## config.mk

```make
export PLATFORM = ihp-sg13g2
export DESIGN_NAME = reversible_digit_serial_adder
export DESIGN_NICKNAME = d
export VERILOG_FILES = /design/src/rtl/mac8_pkg.sv /design/src/rtl/reversible_digit_slice.sv /design/src/rtl/reversible_full_adder.sv /design/src/rtl/reversible_digit_serial_adder.sv
export SDC_FILE = /design/constraint.sdc
export NUM_CORES = 1
export LEC_CHECK = 0
export ABC_CLOCK_PERIOD_IN_PS = 1200
export BUFFER_PORTS_ARGS = -buffer_cell sg13g2_buf_2
export CAP_MARGIN = 20
export CORE_MARGIN = 20
export CORE_UTILIZATION = 45
export CTS_BUF_LIST = sg13g2_buf_8 sg13g2_buf_16
export DETAILED_ROUTE_END_ITERATION = 7
export HOLD_SLACK_MARGIN = 0.08
export PLACE_DENSITY = 0.65
export RECOVER_POWER = 25
export SYNTH_ARGS = -nofsm -noshare
export SYNTH_HDL_FRONTEND = slang
export SYNTH_SLANG_ARGS = --single-unit
```

## constraint.sdc

```tcl
create_clock -name clk -period 1.2 [get_ports clk]
set_input_delay 0.24 -clock clk [delete_from_list [all_inputs] [get_ports clk]]
set_output_delay 0.24 -clock clk [all_outputs]
set_load 0.01 [all_outputs]
```

## src/rtl/mac8_pkg.sv

```systemverilog
// rtl/mac8_pkg.sv - shared types and helpers for the MAC8 reversible datapath
//
// Purpose: sequencer state encoding and the counter-width helper used by the
// digit-serial reversible adder.
// Ports: none (package).
package mac8_pkg;

   typedef enum logic [1:0] {
      IDLE = 2'd0,
      RUN  = 2'd1,
      DONE = 2'd2
   } state_t;

   // Number of bits needed to hold values 0..v-1, never less than 1.
   function automatic int clog2(input int v);
      int r;
      r = 0;
      while ((1 << r) < v) r++;
      return (r < 1) ? 1 : r;
   endfunction

endpackage

```

## src/rtl/reversible_digit_slice.sv

```systemverilog
// rtl/reversible_digit_slice.sv - DIGIT-wide ripple chain of reversible full adders
//
// Purpose: adds one digit of each operand plus a carry in a single cycle.
// Ports:
//   a_dig, b_dig : DIGIT-bit operand digits
//   c_in         : carry into bit 0 of the digit
//   s_dig        : DIGIT-bit sum digit
//   c_out        : carry out of the top cell
//   c_msb_in     : carry into the top cell (for signed overflow)
module reversible_digit_slice #(
   parameter int DIGIT = 2
) (
   input  logic [DIGIT-1:0] a_dig,
   input  logic [DIGIT-1:0] b_dig,
   input  logic             c_in,
   output logic [DIGIT-1:0] s_dig,
   output logic             c_out,
   output logic             c_msb_in
);

   logic [DIGIT:0]   chain;
   logic [DIGIT-1:0] unused_g1;
   logic [DIGIT-1:0] unused_g2;

   assign chain[0] = c_in;

   for (genvar i = 0; i < DIGIT; i++) begin : g_cell
      reversible_full_adder u_rfa (
         .a    (a_dig[i]),
         .b    (b_dig[i]),
         .cin  (chain[i]),
         .anc  (1'b0),
         .sum  (s_dig[i]),
         .cout (chain[i+1]),
         .g1   (unused_g1[i]),
         .g2   (unused_g2[i])
      );
   end

   assign c_out    = chain[DIGIT];
   assign c_msb_in = chain[DIGIT-1];

endmodule

```

## src/rtl/reversible_full_adder.sv

```systemverilog
// rtl/reversible_full_adder.sv - reversible full adder built from two Peres gates
//
// Purpose: one-bit full adder made of reversible gates. The ancilla enters
// the first Peres gate; the two garbage lines preserve reversibility.
// Ports:
//   a, b, cin  : addend bits and carry in
//   anc        : ancilla input, tie to 0 for full-adder behaviour
//   sum, cout  : sum bit and carry out
//   g1, g2     : garbage outputs (a and a^b)
module reversible_full_adder (
   input  logic a,
   input  logic b,
   input  logic cin,
   input  logic anc,
   output logic sum,
   output logic cout,
   output logic g1,
   output logic g2
);

   logic p_xor;
   logic p_and;

   // Peres(a, b, anc) -> (a, a^b, ab^anc)
   assign g1    = a;
   assign p_xor = a ^ b;
   assign p_and = (a & b) ^ anc;

   // Peres(a^b, cin, ab) -> (a^b, a^b^cin, (a^b)cin ^ ab)
   assign g2    = p_xor;
   assign sum   = p_xor ^ cin;
   assign cout  = (p_xor & cin) ^ p_and;

endmodule

```

## src/rtl/reversible_digit_serial_adder.sv

```systemverilog
// rtl/reversible_digit_serial_adder.sv - digit-serial reversible adder with accumulator
//
// Purpose: adds two WIDTH-bit operands DIGIT bits per clock through a narrow
// reversible slice, with valid/ready handshakes and an accumulate mode.
// Ports:
//   clk, rst_n           : clock (rising edge), async active-low reset
//   in_valid, in_ready   : operand handshake (in_ready high only in IDLE)
//   a, b, cin            : operands and carry-in (a ignored when acc_mode=1)
//   acc_mode             : 1 selects the accumulator as operand A
//   clear                : zeroes the accumulator while idle
//   out_valid, out_ready : result handshake
//   sum, cout, overflow  : result, unsigned carry, signed overflow
module reversible_digit_serial_adder
   import mac8_pkg::*;
#(
   parameter int WIDTH = 8,
   parameter int DIGIT = 2
) (
   input  logic             clk,
   input  logic             rst_n,
   input  logic             in_valid,
   output logic             in_ready,
   input  logic [WIDTH-1:0] a,
   input  logic [WIDTH-1:0] b,
   input  logic             cin,
   input  logic             acc_mode,
   input  logic             clear,
   output logic             out_valid,
   input  logic             out_ready,
   output logic [WIDTH-1:0] sum,
   output logic             cout,
   output logic             overflow
);

   localparam int NDIG = WIDTH / DIGIT;
   localparam int CW   = clog2(NDIG + 1);
   localparam logic [CW-1:0] LAST = CW'(NDIG - 1);

   state_t           state;
   logic [WIDTH-1:0] a_sh;
   logic [WIDTH-1:0] b_sh;
   logic [WIDTH-1:0] acc;
   logic             carry;
   logic [CW-1:0]    cnt;
   logic             acc_mode_r;

   logic [DIGIT-1:0] s_dig;
   logic             c_out;
   logic             c_msb_in;
   logic [WIDTH-1:0] next_sum;
   logic [WIDTH-1:0] op_a;

   reversible_digit_slice #(.DIGIT(DIGIT)) u_slice (
      .a_dig    (a_sh[DIGIT-1:0]),
      .b_dig    (b_sh[DIGIT-1:0]),
      .c_in     (carry),
      .s_dig    (s_dig),
      .c_out    (c_out),
      .c_msb_in (c_msb_in)
   );

   // New digit enters from the MSB side; written as a shift so that
   // DIGIT == WIDTH needs no empty part-select.
   assign next_sum = WIDTH'({s_dig, sum} >> DIGIT);

   // A clear coinciding with an accumulate accept makes operand A zero.
   assign op_a = acc_mode ? (clear ? '0 : acc) : a;

   always_ff @(posedge clk or negedge rst_n) begin
      if (!rst_n) begin
         state      <= IDLE;
         in_ready   <= 1'b1;
         out_valid  <= 1'b0;
         sum        <= '0;
         cout       <= 1'b0;
         overflow   <= 1'b0;
         acc        <= '0;
         cnt        <= '0;
         carry      <= 1'b0;
         a_sh       <= '0;
         b_sh       <= '0;
         acc_mode_r <= 1'b0;
      end else begin
         case (state)
            IDLE: begin
               if (clear) acc <= '0;
               if (in_valid && in_ready) begin
                  a_sh       <= op_a;
                  b_sh       <= b;
                  carry      <= cin;
                  cnt        <= '0;
                  acc_mode_r <= acc_mode;
                  in_ready   <= 1'b0;
                  state      <= RUN;
               end
            end
            RUN: begin
               sum   <= next_sum;
               a_sh  <= a_sh >> DIGIT;
               b_sh  <= b_sh >> DIGIT;
               carry <= c_out;
               cnt   <= cnt + 1'b1;
               if (cnt == LAST) begin
                  cout      <= c_out;
                  overflow  <= c_msb_in ^ c_out;
                  if (acc_mode_r) acc <= next_sum;
                  out_valid <= 1'b1;
                  state     <= DONE;
               end
            end
            DONE: begin
               if (out_ready) begin
                  out_valid <= 1'b0;
                  in_ready  <= 1'b1;
                  state     <= IDLE;
               end
            end
            default: begin
               out_valid <= 1'b0;
               in_ready  <= 1'b1;
               state     <= IDLE;
            end
         endcase
      end
   end

endmodule

```

* After elaboration in Yosys (flattened, before gate mapping)
Index checks and enable logic that the tools add are counted.
** Operators by class
- $add $sub $neg :: 1
- Equality and inequality tests :: 7
- Multiplexer cells :: 23
- Bitwise logic cells :: 13
- Reductions and logical operators :: 10
** Operators with widths (count)
- 2-to-1 mux 8 bit :: 6
- case mux 8 bit (2 select lines) :: 3
- AND reduction 3 bit :: 4
- != test 2 bit, second input constant :: 4
- XOR 1 bit :: 7
- 2-to-1 mux 2 bit :: 3
- case mux 1 bit (3 select lines) :: 2
- case mux 2 bit (3 select lines) :: 1
- case mux 3 bit (2 select lines) :: 1
- AND reduction 2 bit :: 3
- 2-to-1 mux 1 bit :: 5
- AND 1 bit :: 4
- adder 3 x 1 -> 3 bit, second input constant :: 1
- equality test 3 x 2 -> 1 bit, second input constant :: 1
- 2-to-1 mux 3 bit :: 1
- equality test 2 x 1 -> 1 bit, second input constant :: 1
- equality test 2 bit, second input constant :: 1
- logical NOT 2 bit :: 1
- inverter 1 bit :: 2
- case mux 1 bit (2 select lines) :: 1
- nonzero test 2 bit :: 1
- logical AND 1 bit :: 1
** Storage, ports and cells
- Register bits after elaboration :: 43
- Bits of input ports :: 23
- Output and inout bits :: 12

* Longest topological paths before layout
Gate-level depths: netlist of run 1.
- Depth after elaboration :: 7
- Depth in mapped cells :: 7
- Mapped depth without buffers :: 4

* Hierarchy
Synthesis of run 1 repeated with hierarchy kept, for this count alone.
** Unflattened totals
- Cells, all modules :: 177
- Area, all modules :: 3659.4 sq um
** By module, submodules not included
- reversible_digit_serial_adder :: instances 1, cells each 164, area each 3507.0 sq um, sequential area each 2106.5 sq um
- reversible_full_adder :: instances 2, cells each 6, area each 72.6 sq um, sequential area each 0.0 sq um
- reversible_digit_slice :: instances 1, cells each 1, area each 7.3 sq um, sequential area each 0.0 sq um

* Least setup slack after synthesis of run 1
Ideal clock, no wire load.
- Path type :: register to register
- From :: register cnt[0]
- To :: register acc[2]
- Library setup time :: 0.119 ns
- Data arrival time :: 0.844 ns
- Data required time :: 1.081 ns
- Slack :: 0.237 ns
- Stages on the path, launching flop included :: 5
- Cell sequence :: dfrbpq_1 -> nand3b_1 -> o21ai_1 -> nand2_2 -> a21o_1
** Between the ends
- Longest elaborated chain between the ends :: 3
** RTL lines
- from (decl) :: line reversible_digit_serial_adder.sv:44 : logic [CW-1:0] cnt;
- from (signal assigned) :: line reversible_digit_serial_adder.sv:102 : cnt <= cnt + 1'b1;
- equality test 3 x 2 -> 1 bit :: line reversible_digit_serial_adder.sv:103 : if (cnt == LAST) begin
- != test 2 bit (no source line)
- AND reduction 3 bit (no source line)
- to (signal assigned) :: line reversible_digit_serial_adder.sv:106 : if (acc_mode_r) acc <= next_sum;
- to (decl) :: line reversible_digit_serial_adder.sv:42 : logic [WIDTH-1:0] acc;
No other way between the ends.
A chain may end at the register's enable or synchronous reset.

* Worst setup path after layout of run 1
- From :: register state[0]
- To :: register a_sh[3]
** Between the ends
- Longest elaborated chain between the ends :: 3
- Elaborated cells between the ends (all ways) :: 6
** RTL lines
- from (decl) :: line reversible_digit_serial_adder.sv:39 : state_t state;
- from (signal assigned) :: line reversible_digit_serial_adder.sv:71 : state <= IDLE;
- from (signal assigned) :: line reversible_digit_serial_adder.sv:94 : state <= RUN;
- from (signal assigned) :: line reversible_digit_serial_adder.sv:108 : state <= DONE;
- equality test 2 x 1 -> 1 bit / logical NOT 2 bit (equally long branches) :: line reversible_digit_serial_adder.sv:84 : case (state)
- nonzero test 2 bit (no source line) / != test 2 bit (equally long branches)
- AND reduction 2 bit (no source line)
- to (signal assigned) :: line reversible_digit_serial_adder.sv:88 : a_sh <= op_a;
- to (signal assigned) :: line reversible_digit_serial_adder.sv:99 : a_sh <= a_sh >> DIGIT;
- to (decl) :: line reversible_digit_serial_adder.sv:40 : logic [WIDTH-1:0] a_sh;
Parallel ways exist; a longest one is shown, timed or not.

==> results of run 1 <==
[state kept, by name (all words and copies together), names as in the netlist, 2 cells and up]
register / count
state: 2
acc: 8
b_sh: 8
a_sh: 8
cnt: 3
sum: 8
[layout make-up]
cell class	instances	share of cell area
timing repair buffer	59	0.1193
sequential	43	0.4844
clock inverter	5	0.006258
inverter	13	0.01627
multi-input combinational	124	0.3250
clock buffer	9	0.04881
[final timing paths]
| kind | from | to | slack [ns] | depth (start not counted) |
|---|---|---|---|---|
| setup / recovery | state[0]$_DFFE_PN0P_ | a_sh[3]$_DFFE_PN0P_ | 0.13 | 6 |
| hold / removal | b[7] | b_sh[7]$_DFFE_PN0P_ | 0.25 | 3 |
| setup reg to reg | state[0]$_DFFE_PN0P_ | a_sh[3]$_DFFE_PN0P_ | 0.13 | 6 |
| hold reg to reg | cout$_DFFE_PN0P_ | cout$_DFFE_PN0P_ | 0.28 | 2 |
| max in group asynchronous | rst_n | cnt[0]$_DFFE_PN0P_ | 0.50 | 2 |
| min in group asynchronous | rst_n | acc[5]$_DFFE_PN0P_ | 0.39 | 1 |
[kinds of logic (layout without fill, tap and decap cells)]
logic type             Yosys count  after routing
AO/OA/AOI/OAI                   57             57
flip-flops                      43             43
AND/OR/NAND/NOR                 43             43
buffers and inverters           21             86
multiplexers                    20             20
XOR/XNOR                         4              4
[power groups by stage]
stage          Combinational [mW]  Clock (mW)  Sequential (mW)
3_5_place_dp                 1.16           0             2.91
4_1_cts                      1.16       0.959             2.90
6_report                     1.14       0.940             2.89
2_1_floorplan               0.727           0             2.88
5_1_grt                      1.27        1.01             2.94
3_3_place_gp                 1.15           0             2.91
[per-layer routing]
layer	vias up	global-route usage	wire [microns]
Metal2	701	0.1372	3542
Metal4	0	0	95
Metal3	22	0.09374	2978
Metal1	825	-	-
Metal5	-	0	0
[stage by stage]
step | instances | hold WS [ns]
4_1_cts | 253 | 0.2393
6_report | 253 | 0.2493
5_1_grt | 253 | 0.2445
3_5_place_dp | 239 | 0.2766
3_3_place_gp | 239 | 0.2744
2_1_floorplan | 188 | 0.2633
[cells in the mapped netlist]
cell type,instances,area share
o21ai_1,17,0.042
nand2_1,11,0.022
nor3_2,1,0.0045
buf_2,3,0.0074
nand2_2,1,0.0030
a22oi_1,5,0.015
nor2b_2,1,0.0035
dfrbpq_1,43,0.58
a21o_1,13,0.045
and3_1,1,0.0035
inv_1,13,0.019
nand2b_1,2,0.0050
nor3_1,5,0.012
mux2_1,20,0.099
nand3b_1,2,0.0069
nor2b_1,3,0.0074
or2_1,1,0.0025
a221oi_1,7,0.028
a21oi_1,15,0.037
buf_1,4,0.0079
buf_4,1,0.0040
or2_2,1,0.0030
and2_1,6,0.015
xnor2_1,4,0.016
nor2_1,8,0.016
[worst min-delay path: cells and delay by family]
family          cells  cell delay (ns)
buf+inv             2             0.09
compound gates      1             0.06
==> impl_metrics.yaml, run 1 <==
synth:
  synth_area_per_cell_sq_um: 19.48
  synth_compound_area_frac: 0.1670
  synth_comb_area_leader: "compound AO/OA/AOI/OAI gates"
  yosysWarnings: 1
  ys_seq_elements: 43
  synthSimpleGateAreaFrac: 0.1041
  syn-cell-area_sq_um: 3661
  synth_xor_area_frac: 0.01586
  muxShareOfSynthArea: 0.09911
  synthDistinctLibCells: 25
  syn_nets: 211
  ys_seq_area_frac: 0.5754
  syn_inst: 188
setup_path:
  critPathBufInv: 3
  slowest_stage: "dfrbpq_1"
  setup.worst_path.start_class: "flop"
  crit_family: "buffers and inverters"
  crit_arrival_ns: 1.11
  cp_common_cell: "buf_1"
  worstPathCellList: "buf_1 > o21ai_1 > buf_1 > buf_1 > nand2_1 > o21ai_1"
  cp.required_ns: 1.24
  critical_path_peak_fanout: 8
  worst_path_largest_cell_delay_ns: 0.17
  critical_path_class: "flop to flop"
  cp-end-kind: "flop"
clocking:
  cts.sinks: 43
  cts_hold_buf: 0
  clockRootBuffer: "buf_8"
  cts_setup_buffers: 0
  cts_max_level: 3
  cts-resized-gates: 0
  cts_tree: "done"
  cts_buffers: 9
  clk_path_buf_depth: 2
  clock_latency_ns: 0.17
  path_clk_slew_ns: 0.03
placed_design:
  place_ws_ns: 0.09831
  dpl_cell_area_sq_um: 4111
  dpl.hpwl_microns: 5107
  place.gp.congestion: 0.4909
  portBuffers: 34
detailed_routing:
  ant_nets: 0
  avgRoutedWirePerCell_microns: 26.15
  wl_microns: 6616
  vias_per_cell: 6.119
  num_vias: 1548
  drt_iter0_markers: 70
  first_pass_iters: 4
  route.detailed.drc: 0
floorplanning:
  io_pins: 35
  fp.dieW_microns: 130.2
  die_area_sq_um: 16950
  rows: 23
  nWellTaps: 0
  fp.dieH_microns: 130.2
  design.core.area_sq_um: 7804
  initial_core_util: 0.4692
power:
  ir_drop_uv: 4622
  p_total_mw: 4.974
  p_per_area_nw_per_um2: 1144
  p_sw_frac: 0.2307
  p_int_mw: 3.827
  comb_power_share: 0.230
  leakagePower_nw: 241.8
  clock_power_share: 0.189
  pwr-share-seq: 0.581
  p_sw_mw: 1.147
global_routing:
  grt_use_total: 0.05640
  antenna_found_initial: 0
  overflow: 0
  grt_pass1_vias: 1650
  grt_pass1_wl_microns: 10420
  grt_max_degree: 9
cells_and_area:
  final_area_sq_um: 4349
  area_growth_pct: 18.78
  mostFrequentLayoutCells: "dfrbpq_1 (43), buf_2 (37), mux2_1 (20), buf_1 (20), inv_1 (18)"
  final_nets: 273
  final_common_cell: "dfrbpq_1"
  multi_input_area_sq_um: 1413
  seq_area_sq_um: 2107
  antenna_cells: 0
  fillers: 421
  fin_util: 0.5573
  layout-drive-gt1-share: 0.2055
sta:
  rsz0062_at_grt: "false"
  setup_violations: 0
  fin_skew_ns: 0.003285
  tns_ns: 0
  max_freq_mhz: 937.5
  post-route-period-util: 0.8889
  slew_viol_final: 0
  fin_crit_ns: 1.067
  hold_viol: 0
  fin_ws_ns: 0.1334
  maxSlewHeadroom: 0.8915
  drv_fanout: 0
  worst_pin_slew_ns: 0.2720
job:
  cap_violations: 0
outcome:
  status: "completed"
worst_hold_path:
  hold_path.class: "input port to flop"
Power figures use the tool's default switching activity.
==> run 2, diff against run 1 <==
--- a/config.mk
+++ b/config.mk
@@ -6,14 +6,14 @@
 export NUM_CORES = 1
 export LEC_CHECK = 0
 export ABC_CLOCK_PERIOD_IN_PS = 1200
-export BUFFER_PORTS_ARGS = -buffer_cell sg13g2_buf_2
+export BUFFER_PORTS_ARGS = -buffer_cell sg13g2_buf_4
 export CAP_MARGIN = 20
 export CORE_MARGIN = 20
-export CORE_UTILIZATION = 45
+export CORE_UTILIZATION = 56
 export CTS_BUF_LIST = sg13g2_buf_8 sg13g2_buf_16
 export DETAILED_ROUTE_END_ITERATION = 7
 export HOLD_SLACK_MARGIN = 0.08
-export PLACE_DENSITY = 0.65
+export PLACE_DENSITY = 0.79
 export RECOVER_POWER = 25
 export SYNTH_ARGS = -nofsm -noshare
 export SYNTH_HDL_FRONTEND = slang
==> run 2 against run 1 <==
  * Routed wire length grew 3.6%
  * Setup slack worse by 0.063 ns
  * Die area is 14% lower
  * Critical endpoint is now acc[3]$_DFFE_PN0P_
  * Fmax fell by 5.6%
  * Clock skew is essentially flat
  * Worst hold slack better by 0.0055 ns
  * Largest power group unchanged
==> impl_metrics.yaml, run 2 (synthesis gave the netlist of run 1 again) <==
detailed_routing:
  avgRoutedWirePerCell_microns: 26.98
  metal2_length_microns: 3848
  metal4_wirelength_microns: 177
  route.detailed.drc: 0
  wl_microns: 6853
  drt_iter0_markers: 107
  ant_nets: 0
  vias_per_cell: 6.264
  wl_metal3_microns: 2827
  num_vias: 1591
  first_pass_iters: 4
  top_layer: "Metal4"
global_routing:
  grt_pass1_vias: 1622
  antenna_found_initial: 0
  grt_max_degree: 9
  overflow: 0
  grt_use_total: 0.06864
  grt_pass1_wl_microns: 10660
power:
  p_per_area_nw_per_um2: 1125
  comb_power_share: 0.248
  ir_drop_uv: 5923
  p_sw_frac: 0.2360
  p_sw_mw: 1.209
  p_int_mw: 3.915
  pwr-share-seq: 0.568
  leakagePower_nw: 132.6
  clock_power_share: 0.183
cells_and_area:
  mostFrequentLayoutCells: "dfrbpq_1 (43), buf_4 (33), buf_1 (23)"
  fillers: 259
  layout-drive-gt1-share: 0.1969
  final_nets: 274
  final_common_cell: "dfrbpq_1"
  area_growth_pct: 24.43
  antenna_cells: 0
setup_path:
  timing.rr.start: "cnt[0]$_DFFE_PN0P_"
  critical_path_peak_fanout: 6
  crit_arrival_ns: 1.18
  critical_path_class: "flop to flop"
  cp-end-kind: "flop"
  worstSetupStartpoint: "cnt[0]$_DFFE_PN0P_"
  cp.required_ns: 1.25
  rrSetupSlack_ns: 0.07
  setup.worst_path.start_class: "flop"
floorplanning:
  design.core.area_sq_um: 6096
  initial_core_util: 0.6006
  die_area_sq_um: 14610
  rows: 20
  nWellTaps: 0
  fp.dieW_microns: 120.9
  fp.dieH_microns: 120.9
  io_pins: 35
clocking:
  clockRootBuffer: "buf_8"
  path_clk_slew_ns: 0.03
  cts.sinks: 43
  cts_setup_buffers: 0
  cts_max_level: 3
  cts_buffers: 9
  cts_hold_buf: 0
  clock_latency_ns: 0.17
  clk_path_buf_depth: 2
  cts_tree: "done"
  cts-resized-gates: 0
sta:
  drv_fanout: 0
  finalHoldWorstSlack_ns: 0.2548
  post-route-period-util: 0.9413
  hold_viol: 0
  tns_ns: 0
  fin_skew_ns: 0.003413
  slew_viol_final: 0
  fin_crit_ns: 1.130
  rsz0062_at_grt: "false"
  worst_pin_slew_ns: 0.3103
  maxSlewHeadroom: 0.8762
  max_freq_mhz: 885.3
  setup_violations: 0
worst_hold_path:
  hold_path.class: "input port to flop"
  worstHoldStart: "b[7]"
job:
  cap_violations: 0
outcome:
  status: "completed"
placed_design:
  dpl.hpwl_microns: 5356
  portBuffers: 34
  place.gp.congestion: 0.5270
## run 2: cell types whose count changed in the layout (fill, tap and decap cells not counted), sizes merged
cell / before / now
buf: 68 / 69
## run 2: metal layers
metal   GRT usage  vias up
Metal1          -      829
Metal4          0        0
Metal2     0.1878      730
Metal3    0.09807       32
Metal5          0        -
## run 2: worst max-delay path, stage by stage (launching register included)
cell,delay [ns]
dfrbpq_1,0.23
nand3b_1,0.19
o21ai_1,0.32
nand2_2,0.14
a21o_1,0.14
## run 2: area by class of cell
cell class | count | area [sq um] | area share
Timing Repair Buffer | 60 | 725.8 | 0.1593
Clock buffer | 9 | 212.3 | 0.04660
Clock inverter | 5 | 27.22 | 0.005974
Inverter | 13 | 70.76 | 0.01553
Multi-Input combinational cell | 124 | 1413 | 0.3102
Sequential cell | 43 | 2107 | 0.4624
## run 2: power by group through the flow
stage,logic (mW),registers (mW),clock network (mW)
3_3_place_gp,1.21,2.91,0
4_1_cts,1.28,2.91,0.956
6_report,1.27,2.91,0.939
5_1_grt,1.38,2.96,1.01
2_1_floorplan,0.727,2.88,0
3_5_place_dp,1.27,2.93,0
## run 2: worst paths after layout
path                                        to  depth (start not counted)
setup reg to reg            acc[3]$_DFFE_PN0P_                          4
min in group asynchronous   acc[5]$_DFFE_PN0P_                          1
hold reg to reg               cout$_DFFE_PN0P_                          2
setup / recovery            acc[3]$_DFFE_PN0P_                          4
hold / removal             b_sh[7]$_DFFE_PN0P_                          3
max in group asynchronous  a_sh[1]$_DFFE_PN0P_                          3
## run 2: metrics by stage
step	cells	setup WS [ns]	utilization	cell area (sq um)	power (mW)
finish	254	0.07041	0.7473	4556	5.124
global route	254	0.003735	0.7473	4556	5.346
CTS	254	0.08308	0.7518	4583	5.148
detailed placement	240	0.09206	0.7125	4344	4.196
global placement	240	0.1005	0.7125	4344	4.117
floorplan	188	0.2374	-	3661	3.611
==> run 3, diff against run 2 <==
--- a/config.mk
+++ b/config.mk
@@ -8,12 +8,13 @@
 export ABC_CLOCK_PERIOD_IN_PS = 1200
 export BUFFER_PORTS_ARGS = -buffer_cell sg13g2_buf_4
 export CAP_MARGIN = 20
+export CORE_ASPECT_RATIO = 0.7
 export CORE_MARGIN = 20
 export CORE_UTILIZATION = 56
 export CTS_BUF_LIST = sg13g2_buf_8 sg13g2_buf_16
 export DETAILED_ROUTE_END_ITERATION = 7
 export HOLD_SLACK_MARGIN = 0.08
-export PLACE_DENSITY = 0.79
+export PLACE_DENSITY = 0.9
 export RECOVER_POWER = 25
 export SYNTH_ARGS = -nofsm -noshare
 export SYNTH_HDL_FRONTEND = slang
==> run 3 against run 2 <==
  * First-iteration DRC count shrank 21%
  * Clock skew shrank 0.00061 ns
  * Global-route usage grew 0.22 points
  * Worst hold slack lost 0.011 ns
  * Clock power shrank 0.9%
  * Sequential cell count is the same
  * Highest routed layer unchanged
==> impl_metrics.yaml, run 3 (synthesis gave the netlist of run 1 again) <==
placed_design:
  place.gp.congestion: 0.5117
  portBuffers: 34
  place_ws_ns: 0.1236
  dp.cells: 235
  dpl.hpwl_microns: 5355
  dpl_cell_area_sq_um: 4273
clocking:
  cts_hold_buf: 0
  cts_tree: "done"
  clock_latency_ns: 0.17
  clk_path_buf_depth: 2
  cts_buffers: 9
  cts_setup_buffers: 0
  path_clk_slew_ns: 0.03
  cts_max_level: 3
  cts-resized-gates: 0
  cts.sinks: 43
  clockRootBuffer: "buf_8"
cells_and_area:
  layout-drive-gt1-share: 0.1968
  final_area_sq_um: 4489
  fin_util: 0.7240
  mostFrequentLayoutCells: "dfrbpq_1 (43), buf_4 (33), mux2_1 (20)"
  antenna_cells: 0
  final-instance-count-excl-fill: 249
  area_growth_pct: 22.60
  final_common_cell: "dfrbpq_1"
  final_nets: 269
  fillers: 287
detailed_routing:
  drt_iter0_markers: 84
  wl_microns: 6864
  avgRoutedWirePerCell_microns: 27.57
  ant_nets: 0
  num_vias: 1566
  vias_per_cell: 6.289
  route.detailed.drc: 0
  first_pass_iters: 4
setup_path:
  critical_path_class: "flop to flop"
  cp.required_ns: 1.26
  critical_path_peak_fanout: 7
  cp-end-kind: "flop"
  crit_arrival_ns: 1.17
  setup.worst_path.start_class: "flop"
power:
  p_total_mw: 5.050
  p_per_area_nw_per_um2: 1125
  leakagePower_nw: 138.3
  ir_drop_uv: 8261
floorplanning:
  die_area_sq_um: 14710
  initial_core_util: 0.5906
  io_pins: 35
  design.core.area_sq_um: 6200
  fp.dieW_microns: 136.6
  rows: 17
  fp.dieH_microns: 107.7
  nWellTaps: 0
sta:
  drv_fanout: 0
  hold_viol: 0
  max_freq_mhz: 897.5
  fin_ws_ns: 0.08578
  post-route-period-util: 0.9285
  fin_crit_ns: 1.114
  fin_skew_ns: 0.002803
  maxSlewHeadroom: 0.8790
  setup_violations: 0
  tns_ns: 0
  rsz0062_at_grt: "false"
  finalHoldWorstSlack_ns: 0.2443
  slew_viol_final: 0
  worst_pin_slew_ns: 0.3034
global_routing:
  grt_pass1_vias: 1692
  grt_pass1_wl_microns: 11100
  antenna_found_initial: 0
  overflow: 0
  grt_use_total: 0.07085
  grt_max_degree: 9
worst_hold_path:
  hold_path.class: "input port to flop"
job:
  cap_violations: 0
outcome:
  status: "completed"
## run 3: cell types whose count changed in the layout (fill, tap and decap cells not counted), sizes merged
cell	previous run	this run
buf	69	64
## run 3: layout make-up
| cell class | count | area, sq um | area share |
|---|---|---|---|
| Timing Repair Buffer | 55 | 658.6 | 0.1467 |
| Sequential cell | 43 | 2107 | 0.4693 |
| Clock inverter | 5 | 27.22 | 0.006063 |
| Clock buffer | 9 | 212.3 | 0.04729 |
| Inverter | 13 | 70.76 | 0.01576 |
| Multi-Input combinational cell | 124 | 1413 | 0.3149 |
## run 3: report_power, final
part           internal [mW]  switching [mW]
Sequential              2.66           0.258
Clock                  0.563           0.368
Combinational          0.655           0.546
## run 3: routing by layer
layer | vias to the layer above | routed length [microns] | track usage
Metal1 | 817 | - | -
Metal4 | 0 | 226 | 0.003310
Metal2 | 710 | 3489 | 0.1718
Metal3 | 39 | 3148 | 0.1158
Metal5 | - | 0 | 0
## run 3: final timing paths
check	from	end	slack [ns]	cells after the start
max	cnt[0]$_DFFE_PN0P_	acc[4]$_DFFE_PN0P_	0.09	5
min	acc_mode	acc_mode_r$_DFFE_PN0P_	0.24	3
max reg2reg	cnt[0]$_DFFE_PN0P_	acc[4]$_DFFE_PN0P_	0.09	5
min reg2reg	cout$_DFFE_PN0P_	cout$_DFFE_PN0P_	0.29	2
max in group asynchronous	rst_n	a_sh[0]$_DFFE_PN0P_	0.23	3
min in group asynchronous	rst_n	acc[5]$_DFFE_PN0P_	0.39	1
## run 3: worst max-delay path, cell delays in order (launching register included)
cell	delay [ns]
dfrbpq_1	0.24
nand3b_1	0.14
buf_1	0.13
nor3_2	0.24
and2_1	0.17
a21o_1	0.08
